### config.mk
export PLATFORM = asap7
export DESIGN_NAME = pw_channel_accumulator
export DESIGN_NICKNAME = d
export VERILOG_FILES = /design/src/rtl/pw_channel_accumulator.sv
export SDC_FILE = /design/constraint.sdc
export NUM_CORES = 2
export LEC_CHECK = 0
export ABC_AREA = 1
export BUFFER_PORTS_ARGS = -buffer_cell BUFx2_ASAP7_75t_R
export CAP_MARGIN = 10
export CELL_PAD_IN_SITES_DETAIL_PLACEMENT = 1
export CELL_PAD_IN_SITES_GLOBAL_PLACEMENT = 1
export CORE_ASPECT_RATIO = 0.5
export CORE_MARGIN = 0.5
export CORE_UTILIZATION = 50
export CORNER = TC
export CTS_BUF_LIST = BUFx2_ASAP7_75t_R BUFx4_ASAP7_75t_R BUFx8_ASAP7_75t_R
export CTS_CLUSTER_SIZE = 25
export DETAILED_ROUTE_END_ITERATION = 12
export PLACE_DENSITY_LB_ADDON = 0.1
export RECOVER_POWER = 50
export SLEW_MARGIN = 20
export SYNTH_ARGS = -nofsm -noshare
export SYNTH_HDL_FRONTEND = slang
export SYNTH_SLANG_ARGS = --single-unit
### constraint.sdc
# times in ps, capacitances in fF
create_clock -name clk -period 815 [get_ports clk]
set_input_delay 163 -clock clk [delete_from_list [all_inputs] [get_ports clk]]
set_output_delay 163 -clock clk [all_outputs]
set_load 0.5 [all_outputs]
### src/rtl/pw_channel_accumulator.sv
// Pointwise-conv channel accumulator: sums IN_CHANNELS products per output channel,
// saturates to N bits and drains them from a double buffer. Optional per-channel bias: PW_ACC_BIAS_EN.
module pw_channel_accumulator #(
    parameter int N            = 16,
    parameter int Q            = 8,
    parameter int IN_CHANNELS  = 24,
    parameter int OUT_CHANNELS = 24,
    parameter int FEATURE_SIZE = 28,
    localparam int CH_W  = (OUT_CHANNELS > 1) ? $clog2(OUT_CHANNELS) : 1,
    localparam int PIX_W = $clog2(FEATURE_SIZE * FEATURE_SIZE) + 1
) (
    input  logic                      clk,
    input  logic                      rst,
    input  logic                      en,
    input  logic [N-1:0]              data_in,
    input  logic [CH_W-1:0]           channel_in,
    input  logic                      valid_in,
    input  logic [OUT_CHANNELS*N-1:0] bias,
    output logic [N-1:0]              data_out,
    output logic [CH_W-1:0]           channel_out,
    output logic                      valid_out,
    input  logic                      out_ready,
    output logic [PIX_W-1:0]          pixel_cnt,
    output logic                      done,
    output logic                      overrun,
    output logic                      seq_err
);

    localparam int IN_W    = (IN_CHANNELS > 1) ? $clog2(IN_CHANNELS) : 1;
    localparam int ACC_W   = N + $clog2(IN_CHANNELS) + 1;
    localparam int SUM_W   = ACC_W + 1;
    localparam int NUM_PIX = FEATURE_SIZE * FEATURE_SIZE;

    localparam logic [CH_W:0]            OUT_LIM = (CH_W + 1)'(OUT_CHANNELS);
    localparam logic signed [SUM_W-1:0]  SAT_HI  = SUM_W'((64'sd1 <<< (N - 1)) - 64'sd1);
    localparam logic signed [SUM_W-1:0]  SAT_LO  = ~SAT_HI;

    typedef enum logic [1:0] {
        ST_IDLE  = 2'd0,
        ST_ACCUM = 2'd1,
        ST_DONE  = 2'd2
    } state_t;

    state_t state_r, state_s;

    logic signed [ACC_W-1:0] acc_r      [OUT_CHANNELS];
    logic signed [ACC_W-1:0] acc_fin_s  [OUT_CHANNELS];
    logic signed [SUM_W-1:0] sum_s      [OUT_CHANNELS];
    logic [N-1:0]            snap_val_s [OUT_CHANNELS];
    logic [N-1:0]            bank_r     [OUT_CHANNELS];

    logic [CH_W-1:0]  exp_ch_r;
    logic [IN_W-1:0]  in_cnt_r;
    logic [N-1:0]     data_out_r;
    logic [CH_W-1:0]  channel_out_r;
    logic             valid_out_r;
    logic [PIX_W-1:0] pixel_cnt_r;
    logic             done_r;
    logic             overrun_r;
    logic             seq_err_r;

    logic signed [ACC_W-1:0] din_ext_s;
    logic [CH_W-1:0]         nxt_ch_s;
    logic accept_s, clear_s, ch_ok_s, pix_done_s;
    logic hs_s, last_hs_s, snap_s, drop_s, final_pix_s;

    // Keeps configuration-only inputs visibly consumed when the bias adder is absent.
    logic unused_cfg_s;
    assign unused_cfg_s = ^{bias, 32'(Q)};

    function automatic logic [N-1:0] sat_n(input logic signed [SUM_W-1:0] v);
        logic [N-1:0] r;
        if (v > SAT_HI) begin
            r = {1'b0, {(N-1){1'b1}}};
        end else if (v < SAT_LO) begin
            r = {1'b1, {(N-1){1'b0}}};
        end else begin
            r = v[N-1:0];
        end
        return r;
    endfunction

    // Handshake and pixel-boundary decode.
    always_comb begin
        accept_s    = (state_r == ST_ACCUM) && en && valid_in;
        clear_s     = (state_r != ST_IDLE) && !en;
        ch_ok_s     = ({1'b0, channel_in} < OUT_LIM);
        din_ext_s   = {{(ACC_W-N){data_in[N-1]}}, data_in};
        pix_done_s  = accept_s && (exp_ch_r == CH_W'(OUT_CHANNELS - 1))
                               && (in_cnt_r == IN_W'(IN_CHANNELS - 1));
        hs_s        = valid_out_r && out_ready;
        last_hs_s   = hs_s && (channel_out_r == CH_W'(OUT_CHANNELS - 1));
        // A bank that empties on this very edge can take the new snapshot.
        snap_s      = pix_done_s && (!valid_out_r || last_hs_s);
        drop_s      = pix_done_s && valid_out_r && !last_hs_s;
        final_pix_s = last_hs_s && (state_r == ST_ACCUM)
                                && (pixel_cnt_r == PIX_W'(NUM_PIX - 1));
        nxt_ch_s    = channel_out_r + CH_W'(1);
    end

    // Per-channel sums including the product accepted this cycle, then saturated.
    always_comb begin
        for (int c = 0; c < OUT_CHANNELS; c++) begin
            if (accept_s && ch_ok_s && (channel_in == CH_W'(c))) begin
                acc_fin_s[c] = acc_r[c] + din_ext_s;
            end else begin
                acc_fin_s[c] = acc_r[c];
            end
`ifdef PW_ACC_BIAS_EN
            sum_s[c] = {acc_fin_s[c][ACC_W-1], acc_fin_s[c]}
                     + {{(SUM_W-N){bias[c*N+N-1]}}, bias[c*N +: N]};
`else
            sum_s[c] = {acc_fin_s[c][ACC_W-1], acc_fin_s[c]};
`endif
            snap_val_s[c] = sat_n(sum_s[c]);
        end
    end

    // Frame FSM next state.
    always_comb begin
        state_s = state_r;
        case (state_r)
            ST_IDLE: begin
                if (en) state_s = ST_ACCUM;
                else    state_s = ST_IDLE;
            end
            ST_ACCUM: begin
                if (!en)              state_s = ST_IDLE;
                else if (final_pix_s) state_s = ST_DONE;
                else                  state_s = ST_ACCUM;
            end
            ST_DONE: begin
                if (!en) state_s = ST_IDLE;
                else     state_s = ST_DONE;
            end
            default: state_s = ST_IDLE;
        endcase
    end

    // FSM state, status flags and frame counter.
    always_ff @(posedge clk) begin
        if (rst) begin
            state_r     <= ST_IDLE;
            pixel_cnt_r <= '0;
            done_r      <= 1'b0;
            overrun_r   <= 1'b0;
            seq_err_r   <= 1'b0;
        end else begin
            state_r <= state_s;
            done_r  <= (state_s == ST_DONE);
            if (clear_s) begin
                pixel_cnt_r <= '0;
            end else if (last_hs_s && (state_r == ST_ACCUM)) begin
                pixel_cnt_r <= pixel_cnt_r + PIX_W'(1);
            end else begin
                pixel_cnt_r <= pixel_cnt_r;
            end
            if (drop_s) overrun_r <= 1'b1;
            else        overrun_r <= overrun_r;
            if (accept_s && (channel_in != exp_ch_r)) seq_err_r <= 1'b1;
            else                                      seq_err_r <= seq_err_r;
        end
    end

    // Accumulators and the expected-channel / product counters.
    always_ff @(posedge clk) begin
        if (rst) begin
            for (int c = 0; c < OUT_CHANNELS; c++) acc_r[c] <= '0;
            exp_ch_r <= '0;
            in_cnt_r <= '0;
        end else if (clear_s || pix_done_s) begin
            for (int c = 0; c < OUT_CHANNELS; c++) acc_r[c] <= '0;
            exp_ch_r <= '0;
            in_cnt_r <= '0;
        end else begin
            for (int c = 0; c < OUT_CHANNELS; c++) acc_r[c] <= acc_fin_s[c];
            if (accept_s) begin
                if (exp_ch_r == CH_W'(OUT_CHANNELS - 1)) begin
                    exp_ch_r <= '0;
                    in_cnt_r <= in_cnt_r + IN_W'(1);
                end else begin
                    exp_ch_r <= exp_ch_r + CH_W'(1);
                    in_cnt_r <= in_cnt_r;
                end
            end else begin
                exp_ch_r <= exp_ch_r;
                in_cnt_r <= in_cnt_r;
            end
        end
    end

    // Output bank: snapshot on pixel completion, one channel per handshake; valid_out marks it full.
    always_ff @(posedge clk) begin
        if (rst) begin
            for (int c = 0; c < OUT_CHANNELS; c++) bank_r[c] <= '0;
            data_out_r    <= '0;
            channel_out_r <= '0;
            valid_out_r   <= 1'b0;
        end else if (snap_s) begin
            for (int c = 0; c < OUT_CHANNELS; c++) bank_r[c] <= snap_val_s[c];
            data_out_r    <= snap_val_s[0];
            channel_out_r <= '0;
            valid_out_r   <= 1'b1;
        end else if (last_hs_s) begin
            data_out_r    <= '0;
            channel_out_r <= '0;
            valid_out_r   <= 1'b0;
        end else if (hs_s) begin
            data_out_r    <= bank_r[nxt_ch_s];
            channel_out_r <= nxt_ch_s;
            valid_out_r   <= 1'b1;
        end else begin
            data_out_r    <= data_out_r;
            channel_out_r <= channel_out_r;
            valid_out_r   <= valid_out_r;
        end
    end

    assign data_out    = data_out_r;
    assign channel_out = channel_out_r;
    assign valid_out   = valid_out_r;
    assign pixel_cnt   = pixel_cnt_r;
    assign done        = done_r;
    assign overrun     = overrun_r;
    assign seq_err     = seq_err_r;

endmodule

# Word level (Yosys, flattened, before mapping)
# Memory sizes are Yosys's and may differ from the RTL's.
# Index checks and enable logic that the tools add are counted.
# op_classes
n_addsub,28
n_lt_le_gt_ge,49
n_eq_ne,31
muxes,167
n_bitwise,72
n_reduce_logical,51
# ops
operator,n
$mux W22,72
$mux W16,75
$add A22 B16 Y22,24
$gt A22 B16 Y1 const B,24
$lt A22 B16 Y1 const B,24
$or A1 B1 Y1,72
$eq A5 B5 Y1 const B,11
$eq A5 B4 Y1 const B,8
$logic_and A1 B1 Y1,38
$eq A5 B3 Y1 const B,4
$add A5 B1 Y5 const B,3
$mux W1,15
$add A11 B1 Y11 const B,1
$eq A11 B10 Y1 const B,1
$eq A5 B2 Y1 const B,2
$mux W2,3
$pmux W2 S3,1
$eq A5 B1 Y1 const B,1
$logic_not A5 Y1,1
$lt A5 B5 Y1 const B,1
$mux W5,1
$ne A5 B5 Y1,1
$eq A2 B2 Y1 const B,2
$reduce_or A2 Y1,2
8 further kinds,11
# word_totals
register_bits,48
ram_bits,912
out_inout_bits,36
n_memories,2
# memory_table
memory,depth,width,rd,rd_ports_with_merged_regs,write_ports,line_no,source
acc_r,24,22,24,0,24,46,logic signed [ACC_W-1:0] acc_r [OUT_CHANNELS];
bank_r,24,16,1,0,24,50,logic [N-1:0] bank_r [OUT_CHANNELS];

# Depth between registers and ports, before layout
# depth
depth_word,11
mapped_depth,22

# Least setup slack after synthesis
# No wires, ideal clock.
# synth_path
path_kind,input to register
startpoint,input data_in[0]
endpoint,memory bank_r[11][13]
setup_time_ps,21.3
arrival_ps,704.5
path_slack_ps,89.2
path_stages,21
cell_sequence,BUFx3 -> INVx4 -> BUFx2 -> BUFx2 -> NOR2x1 -> FAx1 -> INVx1 -> FAx1 -> NOR2x1 -> OAI21x1 -> NOR3x1 -> OAI21x1 -> NAND2x1 -> XOR2x2 -> AOI21x1 -> NAND3x1 -> NOR2x1 -> AOI21x1 -> BUFx6f -> AOI21x1 -> OAI21x1
# synth_lines
element,line_no,source
start: declaration,15,"input logic [N-1:0] data_in,"
end: declaration,50,

==> metrics.yaml <==
placed_design:
  post_dp_cell_area_um2: 1198
  pre_cts_ws_ps: 57.62
  gp_congestion: 0.6458
  place_inst: 10600
  io_buffers: 61
  dp_hpwl_mm: 27.49
synth:
  ys_ff_latch: 959
  synth_cells: 10430
  yosysSeqAreaShare: 0.2335
  synth_nets: 10870
  avgSynthCellArea_um2: 0.1148
  netlist_area_um2: 1198
  synth_ff_type: "DFFHQNx1"
  async_flop_share: 0
  ys_warn_count: 9
  ys_types: 45
timing:
  maxSlewHeadroom: -0.9227
  skew_ps: 12.25
  tns_ps: 0
  slew_viol_final: 127
  holdWs_ps: 52.71
  hold_viol_final: 0
  post-route-min-period_ps: 748.7
  clock.fmax_mhz: 1336
  worst_pin_slew_ps: 615.3
  post-route-period-util: 0.9187
  fin_ws_ps: 66.28
  setup_viol: 0
  rsz0062_at_grt: "false"
setup_path:
  cp_cell_sequence: "INVx3 > NOR2x1 > AND3x1 > BUFx2 > AND4x1 > AND2x2 > NOR2x1 > INVx1 > BUFx2 > NOR2x1"
  required_ps: 912
  crit_path_end: "acc_r[2][127]$_SDFF_PP0_"
  criticalPathCategory: "reg -> reg"
  slowest_delay_ps: 232
  cp_max_fo: 34
  crit_start: "state_r[1]$_SDFF_PP0_"
  cp_slowest_cell: "INVx1"
  cp.arrival_ps: 846
  reg2reg_to: "acc_r[2][127]$_SDFF_PP0_"
  r2r_start: "state_r[1]$_SDFF_PP0_"
  crit_top_cell: "NOR2x1"
  r2r_cells: 10
  endpoint_kind: "register"
  cp-start-kind: "register"
  reg2reg_slack_ps: 66
drt:
  viasPerCell: 8.425
  ant_nets: 0
  drt-m2-wl_mm: 14.07
  drt_first_pass_iters: 4
  wl_m3_mm: 16.48
  wl_m4_mm: 4.563
  routedWlPerCell_um: 3.306
  vias: 91070
  drc: 0
  drtIter0Drc: 1396
  drt-total-wl_mm: 35.74
power_and_ir_drop:
  max-vdd-ir-drop_mv: 1.507
  p_total_mw: 2.972
  cellLeakagePower_nw: 1216
  power.density_nw_per_um2: 2421
die:
  boundaryPins: 446
  die-width_um: 70.21
  core.rowCount: 128
  die_h_um: 35.61
  core_area_um2: 2389
  dieArea_um2: 2500
  initial_utilization: 0.5013
clock_tree:
  cts_resized: 0
  numCtsBuffers: 111
  clock_path_buffers: 3
  cts_setup_buffers: 0
  clk_pin_slew_ps: 17
  clkLatencyLatePin_ps: 113
  htreeDepth: 3
  clkSinkCount: 959
  ctsHoldBuffers: 0
  cts_tree: "done"
  root_buffer: "BUFx8"
status:
  status: "finished, violations left"
  violations: "capacitance limit, slew limit"
job:
  maxCapViolCount: 1
cells_and_area:
  drive_gt1_frac: 0.2385
  antenna_cells: 0
  fin_area_um2: 1227
  stdcell_count: 10810
  regArea_um2: 279.6
  fin_util: 0.5137
  multi_input_area_um2: 822.3
  fill_cells: 17400
  area_growth_pct: 2.481
  final_net_count: 10770
global_route:
  grt_max_degree: 117
  globalRouteTotalUtil: 0.1671
  grt_pass1_wl_mm: 50.50
  first_global_vias: 81000
  overflow: 0
hold_path:
  hold_class: "reg -> reg"
## metal layers
layer / vias to the layer above / part of all wire / global-route usage
M1: 33660 / - / -
M2: 52330 / 0.39 / 0.4121
M3: 4655 / 0.46 / 0.3257
M4: 393 / 0.13 / 0.05594
M5: 32 / 0.013 / 0.01494
M6: 0 / 0.0045 / 0.006453
M7: - / 0 / 0
## critical path, delay by kind of cell (launching register included)
kind | cells | cell delay (ps)
buf+inv | 4 | 413
flops | 1 | 64
simple gates | 6 | 190
## layout make-up
| type | count | area share |
|---|---|---|
| timing repair buffer | 294 | 0.02451 |
| sequential | 959 | 0.2279 |
| tap | 386 | 0.009172 |
| multi-input combinational | 7720 | 0.6700 |
| inverter | 1249 | 0.04515 |
| clock inverter | 33 | 0.001830 |
| clock buffer | 169 | 0.02143 |
## cell families after synthesis
family	after synthesis	synth area share
AND/OR/NAND/NOR	3566	0.2678
AO/OA/AOI/OAI	3303	0.3045
buffers and inverters	1755	0.07976
flip-flops	959	0.2335
XOR/XNOR	801	0.1073
adder cells (fa/ha/maj)	50	0.007183
## how the worst min path moves through the flow
stage                                       from                           end  slack (ps)  depth (start not counted)
floorplan            bank_r[3][15]$_SDFFCE_PN0P_   bank_r[3][15]$_SDFFCE_PN0P_          49                          1
global placement    bank_r[17][15]$_SDFFCE_PN0P_  bank_r[17][15]$_SDFFCE_PN0P_          51                          1
detailed placement  bank_r[17][15]$_SDFFCE_PN0P_  bank_r[17][15]$_SDFFCE_PN0P_          53                          1
CTS                 bank_r[17][15]$_SDFFCE_PN0P_  bank_r[17][15]$_SDFFCE_PN0P_          53                          1
global route        bank_r[17][15]$_SDFFCE_PN0P_  bank_r[17][15]$_SDFFCE_PN0P_          54                          1
finish              bank_r[17][15]$_SDFFCE_PN0P_  bank_r[17][15]$_SDFFCE_PN0P_          53                          1
## Yosys cell counts, drive strengths merged, types with 2 or more instances
cell type	count	area, um^2
OR2	34	2.974
AND3	130	11.37
OAI21	911	106.3
FA	28	5.715
NOR3	27	4.330
OA21	323	32.97
NAND3	72	11.55
OA22	37	5.395
OR3	318	27.82
XNOR2	368	59.02
AO21	759	66.40
AO221	23	3.353
AOI221	4	0.8165
DFFHQN	959	279.6
AO32	31	3.616
OAI22	42	6.124
AO22	75	9.842
BUF	506	40.47
NOR2	1322	115.9
XOR2	433	69.44
OR4	6	0.6124
NAND2	971	85.70
INV	1249	55.04
MAJ	22	2.887
AOI22	50	7.290
AOI21	996	116.2
AOI211	4	0.6998
AND4	6	0.6124
AND2	677	59.46
OA211	47	5.482
AND5	2	0.2333
## placed cells by master (no fill, tap or decap), types with 37 or more instances in the layout
cell type / count
AOI21x1: 996
OA21x2: 323
OA211x2: 47
AND3x1: 130
INVx1: 1217
XOR2x2: 433
BUFx8: 138
XNOR2x2: 368
OAI22x1: 42
AO21x1: 759
NAND3x1: 72
OA22x2: 37
AND2x2: 673
AO22x1: 75
BUFx6f: 55
OAI21x1: 911
AOI22x1: 50
DFFHQNx1: 959
BUFx2: 107
OR3x1: 318
NOR2x1: 1319
NAND2x1: 958
INVx2: 41
BUFx3: 149
## report_power, final
part	leakage (nW)	switching [mW]	total, mW	internal [mW]
combinational	969	0.255	0.397	0.142
sequential	210	0.00130	1.40	1.40
clock	37.1	0.560	1.18	0.616
total	1220	0.816	2.97	2.15
## sequential cells by signal (all words and copies together) (netlist names)
register,count
acc_r,528
bank_r,384
data_out,16
pixel_cnt,11
channel_out,5
exp_ch_r,5
in_cnt_r,5
state_r,2
overrun,1
seq_err,1
valid_out,1
No activity file was read; power rests on OpenSTA's default activity.
